<file path="config.mk">
export PLATFORM = asap7
export DESIGN_NAME = unified_mem_arbiter_flat
export DESIGN_NICKNAME = d
export VERILOG_FILES = /design/src/rtl/unified_mem_arbiter_pkg.sv /design/src/rtl/unified_mem_arbiter_if.sv /design/src/rtl/unified_mem_arbiter_mem_grant_ctl.sv /design/src/rtl/unified_mem_arbiter.sv /design/src/flat_wrapper.sv
export SDC_FILE = /design/constraint.sdc
export NUM_CORES = 1
export LEC_CHECK = 0
export BUFFER_PORTS_ARGS = -buffer_cell BUFx2_ASAP7_75t_R
export CORE_MARGIN = 1
export CORE_UTILIZATION = 30
export CORNER = TC
export CTS_CLUSTER_SIZE = 12
export DETAILED_ROUTE_END_ITERATION = 8
export SLEW_MARGIN = 30
export SYNTH_ARGS = -nofsm -noshare
export SYNTH_HDL_FRONTEND = slang
export SYNTH_SLANG_ARGS = --single-unit
</file>
<file path="constraint.sdc">
# times in ps, capacitances in fF
create_clock -name clk -period 585 [get_ports clk]
set_clock_uncertainty 10 [all_clocks]
set_input_delay 87.75 -clock clk [delete_from_list [all_inputs] [get_ports clk]]
set_output_delay 87.75 -clock clk [all_outputs]
set_load 1 [all_outputs]
</file>
<file path="src/rtl/unified_mem_arbiter_pkg.sv">
// ============================================================================
// Module  : unified_mem_arbiter_pkg
// Brief   : Shared owner encodings and data width for the I/D memory arbiter.
// Revision: 1.0 - initial release
// ============================================================================
`default_nettype none

package unified_mem_arbiter_pkg;

  localparam int XLEN = 32;

  typedef enum logic [1:0] {
    OWN_NONE = 2'd0,
    OWN_I    = 2'd1,
    OWN_D_RD = 2'd2,
    OWN_D_WR = 2'd3
  } owner_e;

endpackage

`default_nettype wire

</file>
<file path="src/rtl/unified_mem_arbiter_if.sv">
// ============================================================================
// Module  : unified_mem_arbiter_if
// Brief   : Fetch, load/store and memory-port bundle shared by core and arbiter.
// Revision: 1.0 - initial release
// ============================================================================
`default_nettype none

interface unified_mem_arbiter_if #(
  parameter int ADDR_W = 30
);
  import unified_mem_arbiter_pkg::*;

  logic              i_req;
  logic [XLEN-1:0]   i_adr;
  logic [XLEN-1:0]   i_rdata;
  logic              i_rvalid;
  logic              i_stall;

  logic              d_req;
  logic [3:0]        d_we;
  logic [XLEN-1:0]   d_adr;
  logic [XLEN-1:0]   d_wdata;
  logic [XLEN-1:0]   d_rdata;
  logic              d_rvalid;
  logic              d_stall;

  logic              mem_en;
  logic [3:0]        mem_we;
  logic [ADDR_W-1:0] mem_adr;
  logic [XLEN-1:0]   mem_wdata;
  logic [XLEN-1:0]   mem_rdata;

  // Arbiter side
  modport slave (
    input  i_req, i_adr, d_req, d_we, d_adr, d_wdata, mem_rdata,
    output i_rdata, i_rvalid, i_stall, d_rdata, d_rvalid, d_stall,
    output mem_en, mem_we, mem_adr, mem_wdata
  );

  // Core and memory side
  modport master (
    output i_req, i_adr, d_req, d_we, d_adr, d_wdata, mem_rdata,
    input  i_rdata, i_rvalid, i_stall, d_rdata, d_rvalid, d_stall,
    input  mem_en, mem_we, mem_adr, mem_wdata
  );

endinterface

`default_nettype wire

</file>
<file path="src/rtl/unified_mem_arbiter_mem_grant_ctl.sv">
// ============================================================================
// Module  : mem_grant_ctl
// Brief   : D-priority grant with an I-side starvation counter forcing a win.
// Revision: 1.0 - initial release
// ============================================================================
`default_nettype none

module mem_grant_ctl #(
  parameter int STARVE_MAX = 3
) (
  input  wire logic clk,
  input  wire logic reset,
  input  wire logic i_req,
  input  wire logic d_req,
  output logic      gnt_i,
  output logic      gnt_d
);

  localparam logic [3:0] C_STARVE_MAX = 4'(STARVE_MAX);

  logic [3:0] r_starve_cnt;
  logic       w_force_i;

  assign w_force_i = i_req & (r_starve_cnt == C_STARVE_MAX);
  assign gnt_d     = reset & d_req & ~w_force_i;
  assign gnt_i     = reset & i_req & ~gnt_d;

  // Only a denied I request (which implies a D grant) advances the count
  always_ff @(posedge clk) begin
    if (!reset) begin
      r_starve_cnt <= 4'd0;
    end else if (gnt_i || !i_req) begin
      r_starve_cnt <= 4'd0;
    end else if (gnt_d && (r_starve_cnt != C_STARVE_MAX)) begin
      r_starve_cnt <= r_starve_cnt + 4'd1;
    end
  end

endmodule

`default_nettype wire

</file>
<file path="src/rtl/unified_mem_arbiter.sv">
// ============================================================================
// Module  : unified_mem_arbiter
// Brief   : Shares one 1-cycle synchronous memory port between fetch and LSU.
// Revision: 1.0 - initial release
// ============================================================================
`default_nettype none

module unified_mem_arbiter
  import unified_mem_arbiter_pkg::*;
#(
  parameter int ADDR_W     = 30,
  parameter int STARVE_MAX = 3
) (
  input wire logic              clk,
  input wire logic              reset,
  unified_mem_arbiter_if.slave  bus
);

  logic            w_gnt_i;
  logic            w_gnt_d;
  owner_e          r_resp_owner;
  owner_e          w_resp_next;
  logic            w_i_resp;
  logic            w_d_rd_resp;
  logic            w_d_resp;
  logic [XLEN-1:0] r_i_rdata;
  logic [XLEN-1:0] r_d_rdata;
  logic            w_unused_adr_bits;

  mem_grant_ctl #(
    .STARVE_MAX (STARVE_MAX)
  ) u_grant (
    .clk   (clk),
    .reset (reset),
    .i_req (bus.i_req),
    .d_req (bus.d_req),
    .gnt_i (w_gnt_i),
    .gnt_d (w_gnt_d)
  );

  assign bus.mem_en    = w_gnt_i | w_gnt_d;
  assign bus.mem_adr   = w_gnt_d ? bus.d_adr[ADDR_W+1:2] : bus.i_adr[ADDR_W+1:2];
  assign bus.mem_we    = w_gnt_d ? bus.d_we : 4'b0000;
  assign bus.mem_wdata = bus.d_wdata;
  assign bus.i_stall   = reset & bus.i_req & ~w_gnt_i;
  assign bus.d_stall   = reset & bus.d_req & ~w_gnt_d;

  assign w_unused_adr_bits = ^{bus.i_adr[1:0], bus.d_adr[1:0]};

  always_ff @(posedge clk) begin
    if (!reset) begin
      r_resp_owner <= OWN_NONE;
    end else begin
      r_resp_owner <= w_resp_next;
    end
  end

  // Response decode is qualified by reset so an in-flight beat never surfaces
  always_comb begin
    w_resp_next = OWN_NONE;
    w_i_resp    = 1'b0;
    w_d_rd_resp = 1'b0;
    w_d_resp    = 1'b0;
    if (w_gnt_i) begin
      w_resp_next = OWN_I;
    end else if (w_gnt_d) begin
      w_resp_next = (bus.d_we == 4'b0000) ? OWN_D_RD : OWN_D_WR;
    end
    case (r_resp_owner)
      OWN_I:    w_i_resp = reset;
      OWN_D_RD: begin
        w_d_rd_resp = reset;
        w_d_resp    = reset;
      end
      OWN_D_WR: w_d_resp = reset;
      default:  ;
    endcase
  end

  always_ff @(posedge clk) begin
    if (!reset) begin
      r_i_rdata <= '0;
      r_d_rdata <= '0;
    end else begin
      if (w_i_resp) begin
        r_i_rdata <= bus.mem_rdata;
      end
      if (w_d_rd_resp) begin
        r_d_rdata <= bus.mem_rdata;
      end
    end
  end

  // Fresh data is forwarded in the response cycle, then held by the register
  assign bus.i_rvalid = w_i_resp;
  assign bus.d_rvalid = w_d_resp;
  assign bus.i_rdata  = w_i_resp    ? bus.mem_rdata : r_i_rdata;
  assign bus.d_rdata  = w_d_rd_resp ? bus.mem_rdata : r_d_rdata;

endmodule

`default_nettype wire

</file>
<file path="src/flat_wrapper.sv">
// flat-port wrapper written by rule: the top's interface ports become plain ports
module unified_mem_arbiter_flat import unified_mem_arbiter_pkg::*;
#(
  parameter int ADDR_W     = 30,
  parameter int STARVE_MAX = 3
)
  (clk, reset, bus_i_req, bus_i_adr, bus_d_req, bus_d_we, bus_d_adr, bus_d_wdata, bus_mem_rdata, bus_i_rdata, bus_i_rvalid, bus_i_stall, bus_d_rdata, bus_d_rvalid, bus_d_stall, bus_mem_en, bus_mem_we, bus_mem_adr, bus_mem_wdata);
  unified_mem_arbiter_if #(.ADDR_W(ADDR_W)) bus_i ();
  input wire logic clk;
  input wire logic reset;
  input wire logic [$bits(bus_i.i_req)-1:0] bus_i_req;
  input wire logic [$bits(bus_i.i_adr)-1:0] bus_i_adr;
  input wire logic [$bits(bus_i.d_req)-1:0] bus_d_req;
  input wire logic [$bits(bus_i.d_we)-1:0] bus_d_we;
  input wire logic [$bits(bus_i.d_adr)-1:0] bus_d_adr;
  input wire logic [$bits(bus_i.d_wdata)-1:0] bus_d_wdata;
  input wire logic [$bits(bus_i.mem_rdata)-1:0] bus_mem_rdata;
  output wire logic [$bits(bus_i.i_rdata)-1:0] bus_i_rdata;
  output wire logic [$bits(bus_i.i_rvalid)-1:0] bus_i_rvalid;
  output wire logic [$bits(bus_i.i_stall)-1:0] bus_i_stall;
  output wire logic [$bits(bus_i.d_rdata)-1:0] bus_d_rdata;
  output wire logic [$bits(bus_i.d_rvalid)-1:0] bus_d_rvalid;
  output wire logic [$bits(bus_i.d_stall)-1:0] bus_d_stall;
  output wire logic [$bits(bus_i.mem_en)-1:0] bus_mem_en;
  output wire logic [$bits(bus_i.mem_we)-1:0] bus_mem_we;
  output wire logic [$bits(bus_i.mem_adr)-1:0] bus_mem_adr;
  output wire logic [$bits(bus_i.mem_wdata)-1:0] bus_mem_wdata;
  assign bus_i.i_req = bus_i_req;
  assign bus_i.i_adr = bus_i_adr;
  assign bus_i.d_req = bus_d_req;
  assign bus_i.d_we = bus_d_we;
  assign bus_i.d_adr = bus_d_adr;
  assign bus_i.d_wdata = bus_d_wdata;
  assign bus_i.mem_rdata = bus_mem_rdata;
  assign bus_i_rdata = bus_i.i_rdata;
  assign bus_i_rvalid = bus_i.i_rvalid;
  assign bus_i_stall = bus_i.i_stall;
  assign bus_d_rdata = bus_i.d_rdata;
  assign bus_d_rvalid = bus_i.d_rvalid;
  assign bus_d_stall = bus_i.d_stall;
  assign bus_mem_en = bus_i.mem_en;
  assign bus_mem_we = bus_i.mem_we;
  assign bus_mem_adr = bus_i.mem_adr;
  assign bus_mem_wdata = bus_i.mem_wdata;
  unified_mem_arbiter #(.ADDR_W(ADDR_W), .STARVE_MAX(STARVE_MAX)) u_core (.clk(clk), .reset(reset), .bus(bus_i));
endmodule
</file>
Word-level counts from Yosys, hierarchy flattened:

Cells that the tools add are included.

* eq/ne operators: 5
* reduce and logical (&&, ||, !) cells: 7
* bitwise gates (word level): 12
* muxes and demuxes: 10
* add/subtract/negate cells: 1

Operators with widths (count)
* 32-bit 2-to-1 mux: 2
* 30-bit 2-to-1 mux: 1
* 1-bit bitwise AND: 7
* 1-bit 2-to-1 mux: 6
* 4-bit by 1-bit adder with 4-bit output (second input constant): 1
* 2-bit == test (second input constant): 2
* 4-bit by 2-bit == test with 1-bit output (second input constant): 1
* 4-bit logical NOT: 1
* 4-bit 2-to-1 mux: 1
* 4-bit by 2-bit inequality test with 1-bit output (second input constant): 1
* 1-bit inverter: 4
* 2-bit OR reduction: 2
* 3-bit OR reduction: 1
* 2-bit by 1-bit == test with 1-bit output (second input constant): 1
* 1-bit logical AND: 1
* 1-bit logical NOT: 1
* 1-bit logical OR: 1
* 1-bit bitwise OR: 1

* bits of input ports: 136
* flip-flop bits (word level): 70

Logic depth before layout (Yosys ltp):

Gate-level depths: netlist of the first run.

* depth in word-level cells: 8
* mapped depth: 6

Cells and area by module:

Synthesis of the first run repeated with hierarchy kept, for this count alone.

* cells, all modules: 567
* area, all modules: 61.659 um^2

By module, submodules not included
* unified_mem_arbiter: cells an instance 547, seq. area each 19.246 um^2, area an instance 58.787 um^2, times used 1
* mem_grant_ctl: cells an instance 20, seq. area each 1.166 um^2, area an instance 2.872 um^2, times used 1

Worst setup path after synthesis of the first run:

No wires, ideal clock.

* path type: input -> output
* from: input port bus_d_req
* to: output port bus_mem_adr[11]
* buffers on the path: 2
* stages: 5
* data required time: 487.2 ps
* data arrival time: 212.7 ps
* slack: 274.5 ps
* cell sequence: BUFx2 > NAND2x1 > AO31x2 > BUFx2 > AO22x2

* word-level cells in the longest chain between the ends: 3

RTL lines
* start, declared: line flat_wrapper.sv:13 `input wire logic [$bits(bus_i.d_req)-1:0] bus_d_req;`
* 1-bit bitwise AND (2 in a row): line unified_mem_arbiter_mem_grant_ctl.sv:25 `assign gnt_d = reset & d_req & ~w_force_i;`
* 30-bit 2-to-1 mux: line unified_mem_arbiter.sv:42 `assign bus.mem_adr = w_gnt_d ? bus.d_adr[ADDR_W+1:2] : bus.i_adr[ADDR_W+1:2];`
* end, declared: line flat_wrapper.sv:26 `output wire logic [$bits(bus_i.mem_adr)-1:0] bus_mem_adr;`

Every way passes these cells.

Final worst setup path of the first run:

* from: register u_core.r_resp_owner[1]
* to: output port bus_i_rdata[9]

* word-level cells in the longest chain between the ends: 3

RTL lines
* start, declared: line unified_mem_arbiter.sv:21 `owner_e r_resp_owner;`
* start signal, assigned: line unified_mem_arbiter.sv:54 `r_resp_owner <= w_resp_next;`
* 2-bit by 1-bit == test with 1-bit output: line unified_mem_arbiter.sv:69 `case (r_resp_owner)`
* 1-bit 2-to-1 mux: line unified_mem_arbiter.sv:69
* 32-bit 2-to-1 mux: line unified_mem_arbiter.sv:97 `assign bus.i_rdata = w_i_resp ? bus.mem_rdata : r_i_rdata;`
* end, declared: line flat_wrapper.sv:18 `output wire logic [$bits(bus_i.i_rdata)-1:0] bus_i_rdata;`

Every way passes these cells.

==> flow_summary_export.csv, run 1 <==
group,metric,value,unit
clock_network,cts-resized-gates,0,
timing,max_freq,1970,MHz
min_path,min_path_type,"in2reg",
layout,nets,778,
drt,avgRoutedWirePerCell,2.22,microns
min_path,min_from,"bus_i_req",
clock_network,cts_tree,"built",
timing,finalSetupTns,0,ps
clock_network,cts_setup_buffers,0,
timing,tightest_slew,213,ps
yosys,ys_warn_count,1,
clock_network,cts_sinks,70,
timing,period_needed,507,ps
clock_network,cts_made_buffers,9,
drt,drt_first_pass_iters,3,
job,cap_violations,0,
drt,vias_per_cell,7.15,
setup_path,path_class,"reg2out",
floorplanning,die_area,266,sq um
timing,setup_ws,77.7,ps
layout,drive_above_1_share,61.1,%
layout,fin_util,37.3,%
timing,hold_viol,0,
setup_path,regToRegStartpoint,"u_core.r_resp_owner[1]$_SDFF_PP0_",
global_route,track_usage,7.40,%
min_path,hold_path_end,"u_core.u_grant.r_starve_cnt[2]$_SDFFE_PP0P_",
layout,area_growth_syn_to_layout,21.6,%
layout,multi_input_area,30.7,sq um
setup_path,critPathLaunchType,"flip-flop",
yosys,yosys-top-cells-area,"DFFHQNx1 33%, OA211x2 12%, OA21x2 11%",
status,status,"completed",
yosys,ys_ff_latch,70,
drt,wl,1670,microns
floorplanning,die_y,16.3,microns
place,post-place-cells,735,
yosys,syn_nets,644,
yosys,synth_top_area_share,33.2,%
layout,final_area,74.8,sq um
setup_path,regToRegSetupSlack,229,ps
clock_network,holdBufCountCts,0,
setup_path,cp.arrival,410,ps
floorplanning,core,200,sq um
layout,diodes,0,
setup_path,crit_path_max_fanout,63,
floorplanning,rows,52,
yosys,syn_inst,508,
clock_network,htreeDepth,3,
place,gp_congestion,0.559,
setup_path,cp_data_required_time,487,ps
timing,rsz0062_at_grt,"no",
layout,instances_no_fill,750,
setup_path,worstSetupEndpointType,"output port",
yosys,netlist_area,61.5,sq um
yosys,ys_types,26,
power,total_power,352,uW
timing,finalSetupViolations,0,
global_route,grt_overflow,0,
floorplanning,io_pins,271,
yosys,yosysSeqAreaShare,33.2,%
drt,drc_errors,0,
timing,slew_viol_final,0,
place,place_area,72.9,sq um
timing,hold_ws,44.5,ps
timing,slew_headroom,33.5,%
floorplanning,die_w,16.3,microns
yosys,avgSynthCellArea,0.121,sq um
layout,fillers,992,
timing,fin_crit_sh,86.7,%
global_route,grt_max_degree,102,
global_route,grt_pass1_wl,2530,microns
clock_network,root_buffer,"BUFx4",
floorplanning,initial_core_util,30.7,%
clock_network,clock_path_buffers,2,
global_route,grt_pass1_vias,4987,
layout,regArea,20.4,sq um
setup_path,reg2reg_to,"u_core.r_i_rdata[9]$_SDFF_PN0_",
drt,vias,5363,
drt,ant_nets,0,
power,power.density,4710,nW/um^2
power,power_leakage,69.4,nW
drt,initialDrtViolationCount,164,
clock_network,cts.clk_slew.worst_paths,22,ps
power,irDropWorstVdd,0.932,mV
place,hpwl,1180,microns
place,io_buffers,202,
clock_network,clk_latency,63,ps
setup_path,rr_worst_depth,5,
min_path,holdPathStages,2,
yosys,yosysTopAreaCell,"DFFHQNx1",
place,post-place-ws,150,ps
## registers in the layout, summed over array words and instances (netlist names)
signal,cells
u_core.r_i_rdata,32
u_core.u_grant.r_starve_cnt,4
u_core.r_d_rdata,32
u_core.r_resp_owner,2
## layout make-up
class	count	share of cell area, %
clock inverters	2	0.195
multi-input cells	281	41.0
clock buffers	13	2.28
inverters	70	4.25
flip-flops and latches	70	27.3
repair buffers	210	20.9
well taps	104	4.06
## cells by family after synthesis
group	share of synthesized area (%)
flops	33.2
compound gates	30.9
simple gates	18.2
buf+inv	16.9
xor+xnor	0.783
## worst max-delay path, stage by stage (launching register included)
cell,delay (ps)
DFFHQNx1,52
BUFx3,57
INVx4,54
OR3x2,58
INVx4,51
OA21x2,40
BUFx2,19
## layer usage
metal  up-vias  routed length [microns]  part of all wire, %  GRT usage (%)
M1        2072                        -                    -              -
M2        2719                      579                   35           15.0
M3         423                      738                   44           13.5
M4         131                      261                   16           4.89
M5          18                       84                  5.0           3.02
M6           0                        1                0.060          0.191
M7           -                        0                    0              0
## worst max path at each step
stage | from | endpoint | slack [ps] | cells after the start
5_1_grt | u_core.r_resp_owner[1]$_SDFF_PP0_ | bus_i_rdata[14] | 55 | 6
4_1_cts | u_core.r_resp_owner[1]$_SDFF_PP0_ | bus_i_rdata[20] | 76 | 6
3_3_place_gp | u_core.r_resp_owner[1]$_SDFF_PP0_ | bus_i_rdata[20] | 148 | 6
3_5_place_dp | reset | bus_mem_adr[28] | 150 | 6
2_1_floorplan | bus_d_req | bus_mem_adr[11] | 275 | 5
6_report | u_core.r_resp_owner[1]$_SDFF_PP0_ | bus_i_rdata[9] | 78 | 6
## power by group
| group | switching, mW | leakage, nW | internal (mW) |
|---|---|---|---|
| Clock | 0.0497 | 2.39 | 0.0564 |
| Sequential | 0.00277 | 15.6 | 0.151 |
| Combinational | 0.0413 | 51.4 | 0.0508 |
## layout by cell type (no fill, tap or decap)
master / n
AO22x2: 30
INVx4: 2
XOR2x2: 2
BUFx4: 9
XNOR2x2: 1
BUFx3: 5
INVx2: 2
BUFx6f: 3
AND3x1: 39
OR3x2: 1
AOI211x1: 1
INVx1: 66
OR3x1: 1
AOI21x1: 1
OA211x2: 63
BUFx10: 1
AND4x1: 3
AND2x2: 4
OR4x1: 64
AO31x2: 1
BUFx24: 1
NOR2x1: 1
DFFHQNx1: 70
NAND3x1: 1
NAND2x1: 2
OA21x2: 64
AO32x1: 1
AO21x1: 1
BUFx2: 204
INVx3: 2
## cells in the mapped netlist (all sizes together)
cell type  number
AND2            4
AND3           39
AND4            3
AO21            1
AO22           30
AO31            1
AO32            1
AOI21           1
AOI211          1
BUF            87
DFFHQN         70
INV            70
NAND2           2
NAND3           1
NOR2            1
OA21           64
OA211          63
OR3             2
OR4            64
XNOR2           1
XOR2            2
(Power assumes the default switching activity.)
==> run 2, diff against run 1 <==
--- a/config.mk
+++ b/config.mk
@@ -5,6 +5,7 @@
 export SDC_FILE = /design/constraint.sdc
 export NUM_CORES = 1
 export LEC_CHECK = 0
+export ABC_AREA = 1
 export BUFFER_PORTS_ARGS = -buffer_cell BUFx2_ASAP7_75t_R
 export CORE_MARGIN = 1
 export CORE_UTILIZATION = 30
@@ -14,4 +15,6 @@
 export SLEW_MARGIN = 30
 export SYNTH_ARGS = -nofsm -noshare
 export SYNTH_HDL_FRONTEND = slang
+export SYNTH_HIERARCHICAL = 1
+export SYNTH_MINIMUM_KEEP_SIZE = 0
 export SYNTH_SLANG_ARGS = --single-unit
==> run 2 against run 1 <==
  * Worst setup slack improved by 48 ps
  * Clock power decreased by 9%
  * Sequential power decreased by 3%
  * Hold slack got worse by 11 ps
  * Non-clock buffer count increased by 4
  * Via count decreased by 6.3%
  * Cell count increased by 10%
  * Total power decreased by 5.6%
  * Global-route usage decreased by 0.62 points
  * Design area increased by 11%
  * Highest routed layer unchanged
==> flow_summary_export.csv, run 2 <==
group,metric,value,unit
status,status,"completed",
drt,drc_errors,0,
drt,wl_m3,633,microns
yosys,ys_top_cells_by_count,"91 x NAND2x1, 71 x INVx1, 70 x DFFHQNx1, 66 x AOI21x1, 64 x OAI21x1",
power,power_frac_comb,26.3,%
floorplanning,die_w,16.9,microns
power,swShare,30.8,%
clock_network,cts_made_buffers,9,
layout,area_growth_syn_to_layout,24.3,%
layout,layout_commonest_cell,"BUFx2",
setup_path,slowest_delay,75,ps
setup_path,crit_chain,"NOR2x2, AOI21x1, AO21x1, INVx1, BUFx3, AO21x1, BUFx2",
min_path,hold_path_end,"u_core/r_resp_owner[0]$_SDFF_PN0_",
global_route,grt_overflow,0,
place,io_buffers,202,
layout,drive_above_1_share,39.6,%
layout,fin_util,38.2,%
yosys,avgSynthCellArea,0.119,sq um
min_path,min_from,"bus_d_we[1]",
floorplanning,core,217,sq um
clock_network,clk_latency,62,ps
setup_path,rr_worst_depth,7,
clock_network,htreeDepth,3,
layout,layout_common_cells,"202 x BUFx2, 91 x NAND2x1, 70 x INVx1",
timing,fin_crit_sh,78.5,%
power,irDropWorstVdd,0.879,mV
power,power_leakage,75.4,nW
yosys,yosys.area_share.simple,29.0,%
place,post-place-cells,810,
yosys,synth_comb_area_leader,"simple AND/OR/NAND/NOR gates",
yosys,synthFlopType,"DFFHQNx1",
global_route,grt_pass1_vias,4885,
clock_network,clock_path_buffers,2,
floorplanning,die_area,285,sq um
setup_path,worstSetupEndpointType,"output port",
drt,drt_first_pass_iters,3,
setup_path,critPathLaunch,"u_core/u_grant/r_starve_cnt[0]$_SDFFE_PP0P_",
drt,avgRoutedWirePerCell,1.90,microns
setup_path,cp_common_cell,"AO21x1",
clock_network,cts.clk_slew.worst_paths,22,ps
power,power_frac_seq,44.7,%
drt,ant_nets,0,
global_route,grt_max_degree,66,
min_path,holdPathStages,3,
setup_path,critPathLaunchType,"flip-flop",
floorplanning,initial_core_util,30.7,%
setup_path,regToRegStartpoint,"u_core/u_grant/r_starve_cnt[0]$_SDFFE_PP0P_",
yosys,synthArstFlopShare,0,%
drt,wl,1580,microns
clock_network,cts_tree,"built",
power,power.density,4010,nW/um^2
yosys,yosysTopAreaCell,"DFFHQNx1",
yosys,synth_compound_area_share,27.0,%
min_path,min_path_type,"in2reg",
clock_network,cts_setup_buffers,0,
timing,tightest_slew,179,ps
timing,period_needed,459,ps
setup_path,cp_slowest_cell,"DFFHQNx1",
place,hpwl,1160,microns
timing,hold_viol,0,
yosys,syn_nets,693,
yosys,syn_inst,557,
drt,drt-m2-wl,613,microns
yosys,ys_ff_latch,70,
setup_path,cp_data_required_time,487,ps
layout,nets,851,
power,power_frac_clock,29.0,%
yosys,yosys-top-cells-area,"DFFHQNx1 31%, NAND2x1 12%, AOI21x1 12%",
setup_path,regToRegSetupSlack,273,ps
timing,finalSetupViolations,0,
timing,max_freq,2180,MHz
timing,finalSetupTns,0,ps
yosys,synthAdderAreaFrac,0,%
drt,top_layer,"M6",
setup_path,cp.arrival,362,ps
yosys,ys_warn_count,34,
yosys,netlist_area,66.6,sq um
layout,regArea,20.4,sq um
drt,vias_per_cell,6.07,
timing,hold_ws,33.9,ps
clock_network,cts-resized-gates,0,
global_route,track_usage,6.78,%
timing,slew_headroom,44.1,%
floorplanning,die_y,16.9,microns
global_route,grt_pass1_wl,2460,microns
timing,rsz0062_at_grt,"no",
place,gp_congestion,0.597,
yosys,synth-xor-area-share,0.723,%
setup_path,path_class,"reg2out",
drt,vias,5024,
job,cap_violations,0,
drt,initialDrtViolationCount,58,
clock_network,root_buffer,"BUFx4",
layout,reg_top3,"u_core/r_d_rdata (32), u_core/r_i_rdata (32), u_core/u_grant/r_starve_cnt (4)",
layout,multi_input_area,37.7,sq um
drt,wl_m4,258,microns
floorplanning,io_pins,271,
clock_network,holdBufCountCts,0,
layout,fillers,1091,
layout,instances_no_fill,828,
setup_path,crit_path_max_fanout,17,
clock_network,cts_sinks,70,
power,p_switching,102,uW
yosys,synth_top_area_share,30.7,%
layout,diodes,0,
power,p_int,230,uW
setup_path,reg2reg_to,"u_core/r_resp_owner[0]$_SDFF_PN0_",
timing,slew_viol_final,0,
yosys,yosysSeqAreaShare,30.7,%
yosys,yosysMostFrequentCell,"NAND2x1",
floorplanning,rows,54,
yosys,ys_types,20,
==> run 2: cell count changes after synthesis, moves of 63 or more <==
cell,previous run,this run
OA211x2,63,0
OR4x1,64,0
OA21x2,64,0
AOI21x1,1,66
NAND2x1,2,91
OAI21x1,0,64
==> run 2: final cells by class <==
type                       instances  share of cell area [%]
clock buffer                      14                    1.81
clock inverter                     2                   0.176
inverter                          72                    3.86
multi-input combinational        348                    45.6
sequential                        70                    24.7
tap                              108                    3.81
timing repair buffer             214                    20.0
==> run 2: critical path: cells and delay by family, from the launching register on <==
kind / cells / cell delay (ps)
buffers and inverters: 3 / 114
AO/OA/AOI/OAI: 3 / 82
flip-flops: 1 / 75
AND/OR/NAND/NOR: 1 / 23
==> run 2: per-layer routing <==
metal | global-route usage [%] | up-vias
M4 | 5.40 | 123
M5 | 2.14 | 16
M2 | 14.7 | 2530
M7 | 0 | -
M6 | 0.133 | 0
M1 | - | 2050
M3 | 11.3 | 305
==> run 2: worst max path at each step <==
stage | end | slack (ps) | cells past startpoint
floorplan | bus_mem_adr[20] | 238 | 6
global placement | bus_mem_adr[14] | 138 | 8
detailed placement | bus_mem_adr[14] | 138 | 8
CTS | bus_mem_adr[14] | 122 | 7
global route | bus_mem_adr[14] | 108 | 7
finish | bus_mem_adr[14] | 126 | 7
==> run 2: power groups by stage <==
stage          sequential (mW)  combinational (mW)  clock (mW)
5_1_grt                  0.149              0.0922       0.103
4_1_cts                  0.149              0.0871      0.0991
2_1_floorplan            0.154              0.0571           0
6_report                 0.149              0.0873      0.0963
3_3_place_gp             0.155              0.0862           0
3_5_place_dp             0.155              0.0868           0
==> run 2: logic make-up after synthesis <==
| kind of cell | count (synthesis) |
|---|---|
| simple gates | 183 |
| compound gates | 162 |
| buf+inv | 139 |
| flops | 70 |
| xor+xnor | 3 |
==> run 2: through the flow <==
stage / power (mW) / setup slack, ps / area [sq um]
floorplan: 0.211 / 238 / 66.6
global placement: 0.241 / 138 / 80.1
detailed placement: 0.242 / 138 / 80.6
CTS: 0.335 / 122 / 82.2
global route: 0.344 / 108 / 82.7
finish: 0.332 / 126 / 82.7
==> run 3, diff against run 2 <==
--- a/config.mk
+++ b/config.mk
@@ -5,7 +5,7 @@
 export SDC_FILE = /design/constraint.sdc
 export NUM_CORES = 1
 export LEC_CHECK = 0
-export ABC_AREA = 1
+export ABC_AREA = 0
 export BUFFER_PORTS_ARGS = -buffer_cell BUFx2_ASAP7_75t_R
 export CORE_MARGIN = 1
 export CORE_UTILIZATION = 30
==> constraint.sdc (replaced) <==
# times in ps, capacitances in fF
create_clock -name clk -period 403 [get_ports clk]
set_clock_uncertainty 10 [all_clocks]
set_input_delay 60.45 -clock clk [delete_from_list [all_inputs] [get_ports clk]]
set_output_delay 60.45 -clock clk [all_outputs]
set_load 1 [all_outputs]
==> run 3 against run 2 <==
  * Flip-flop and latch count unchanged
  * Worst setup slack worse by 110 ps
  * Cell count down 0.48%
  * Utilization decreased by 0.10 points
  * Combinational power grew 26%
  * Clock-buffer cell count down 2
  * Non-clock buffer count rose by 5
  * Sequential power grew 47%
  * Highest routed layer unchanged
  * Critical path depth fell by 2
  * Largest cell class unchanged
  * Register-to-register slack worse by 120 ps
  * Global-route usage grew 0.27 points
  * Synthesized area fell by 7.4%
==> flow_summary_export.csv, run 3 <==
group,metric,value,unit
status,status,"completed",
layout,diodes,0,
yosys,ys_ff_latch,70,
drt,drc_errors,0,
timing,tightest_slew,190,ps
yosys,netlist_area,61.7,sq um
yosys,yosysTopAreaCell,"DFFHQNx1",
timing,period_needed,385,ps
setup_path,crit_family,"buffers and inverters",
drt,drt_first_pass_iters,3,
layout,reg_top3,"u_core/r_d_rdata (32), u_core/r_i_rdata (32), u_core/u_grant/r_starve_cnt (4)",
place,io_buffers,202,
clock_network,cts_made_buffers,9,
floorplanning,io_pins,271,
yosys,synthArstFlopShare,0,%
global_route,grt_overflow,0,
global_route,track_usage,7.05,%
clock_network,cts_tree,"built",
drt,drt-m2-wl,619,microns
layout,area_growth_syn_to_layout,24.2,%
setup_path,cp_data_required_time,333,ps
layout,layout_common_cells,"201 x BUFx2, 159 x AO21x1, 102 x AND2x2",
floorplanning,initial_core_util,30.7,%
place,gp_congestion,0.577,
timing,hold_viol,0,
power,irDropWorstVdd,2.10,mV
drt,wl_m4,249,microns
yosys,ys_warn_count,34,
drt,vias_per_cell,6.35,
timing,rsz0062_at_grt,"no",
global_route,grt_pass1_wl,2420,microns
layout,layout_commonest_cell,"BUFx2",
yosys,syn_nets,703,
drt,wl_m3,643,microns
clock_network,cts.clk_slew.worst_paths,25,ps
setup_path,cp.arrival,315,ps
layout,regArea,20.4,sq um
job,cap_violations,0,
timing,hold_ws,22.0,ps
floorplanning,core,201,sq um
clock_network,holdBufCountCts,0,
setup_path,slowest_delay,65,ps
yosys,ys_types,23,
yosys,ys_top_cells_by_count,"159 x AO21x1, 102 x AND2x2, 70 x DFFHQNx1, 68 x INVx1, 65 x BUFx2",
clock_network,htreeDepth,3,
setup_path,path_class,"reg2out",
layout,nets,852,
floorplanning,die_w,16.3,microns
timing,slew_viol_final,0,
global_route,grt_max_degree,94,
setup_path,crit_buf_inv,3,
setup_path,worstSetupEndpointType,"output port",
clock_network,clk_latency,64,ps
layout,drive_above_1_share,47.9,%
drt,vias,5230,
yosys,synthFlopType,"DFFHQNx1",
place,hpwl,1190,microns
yosys,synth_top_area_share,33.1,%
clock_network,cts_sinks,70,
yosys,avgSynthCellArea,0.109,sq um
power,total_power,496,uW
floorplanning,die_area,267,sq um
yosys,yosysMostFrequentCell,"AO21x1",
floorplanning,die_y,16.3,microns
yosys,yosysSeqAreaShare,33.1,%
drt,ant_nets,0,
setup_path,cp_slowest_cell,"DFFHQNx1",
setup_path,crit_path_max_fanout,42,
setup_path,critPathLaunchType,"flip-flop",
layout,multi_input_area,31.5,sq um
drt,wl,1580,microns
timing,finalSetupTns,0,ps
setup_path,cp_common_cell,"BUFx4f",
drt,initialDrtViolationCount,112,
yosys,syn_inst,567,
min_path,min_path_type,"in2reg",
layout,fillers,1065,
layout,fin_util,38.1,%
timing,max_freq,2590,MHz
yosys,yosys-top-cells-area,"DFFHQNx1 33%, AO21x1 23%, AND2x2 14%",
drt,avgRoutedWirePerCell,1.92,microns
timing,slew_headroom,40.6,%
clock_network,clock_path_buffers,2,
power,power.density,6480,nW/um^2
power,power_leakage,80.3,nW
timing,fin_crit_sh,95.6,%
floorplanning,rows,52,
timing,finalSetupViolations,0,
setup_path,crit_chain,"BUFx4f, OR3x1, BUFx4f, AO21x1, BUFx2",
clock_network,root_buffer,"BUFx4",
global_route,grt_pass1_vias,5130,
## run 3: through the flow
step	setup slack, ps	cell area [sq um]	std cells
2_1_floorplan	104	61.7	567
3_3_place_gp	60.0	74.2	806
3_5_place_dp	59.9	74.2	806
4_1_cts	4.72	76.4	823
5_1_grt	1.97	76.6	824
6_report	17.6	76.6	824
## run 3: final timing paths
kind	start	slack, ps	to	cells past startpoint
hold reg to reg	u_core/u_grant/r_starve_cnt[3]$_SDFFE_PP0P_	69	u_core/u_grant/r_starve_cnt[3]$_SDFFE_PP0P_	3
setup reg to reg	u_core/r_resp_owner[0]$_SDFF_PN0_	155	u_core/r_i_rdata[13]$_SDFF_PN0_	4
hold / removal	bus_mem_rdata[23]	22	u_core/r_d_rdata[23]$_SDFF_PN0_	3
setup / recovery	u_core/r_resp_owner[0]$_SDFF_PN0_	18	bus_i_rdata[14]	5
## run 3: power by group
| part | total [mW] | leakage (nW) | internal, mW | switching [mW] |
|---|---|---|---|---|
| logic | 0.110 | 62.1 | 0.0594 | 0.0501 |
| registers | 0.219 | 15.5 | 0.216 | 0.00258 |
| clock network | 0.168 | 2.71 | 0.0892 | 0.0786 |
| total | 0.496 | 80.3 | 0.365 | 0.131 |
## run 3: final cells by class
cell class | count | area share, %
well taps | 104 | 3.96
clock buffers | 12 | 2.30
flip-flops and latches | 70 | 26.7
repair buffers | 219 | 21.5
inverters | 71 | 4.13
multi-input cells | 345 | 41.1
clock inverters | 3 | 0.343
## run 3: cell families (layout without fill, tap and decap cells)
logic type             after synthesis  after routing  share of synthesized area [%]
AND/OR/NAND/NOR                    181            181                           27.4
buffers and inverters              152            305                           15.8
XOR/XNOR                             2              2                          0.544
AO/OA/AOI/OAI                      162            162                           23.1
flip-flops                          70             70                           33.1
## run 3: what timing repair did
item,4_1_cts,5_1_grt
setup buffers,2,1
pin swaps,1,0
endpoints found under the setup margin,31,42
gates resized for setup,0,7
hold endpoints to repair,0,0
## run 3: worst min-delay path, delay by kind of cell
kind	cells	cell delay (ps)
simple gates	1	18
compound gates	1	18
buf+inv	1	16
## run 3: routing by layer
layer,track usage (%),part of all wire (%)
M5,2.28,4.2
M2,14.8,39
M6,0.119,0.063
M4,5.68,16
M3,12.1,41
M7,0,0
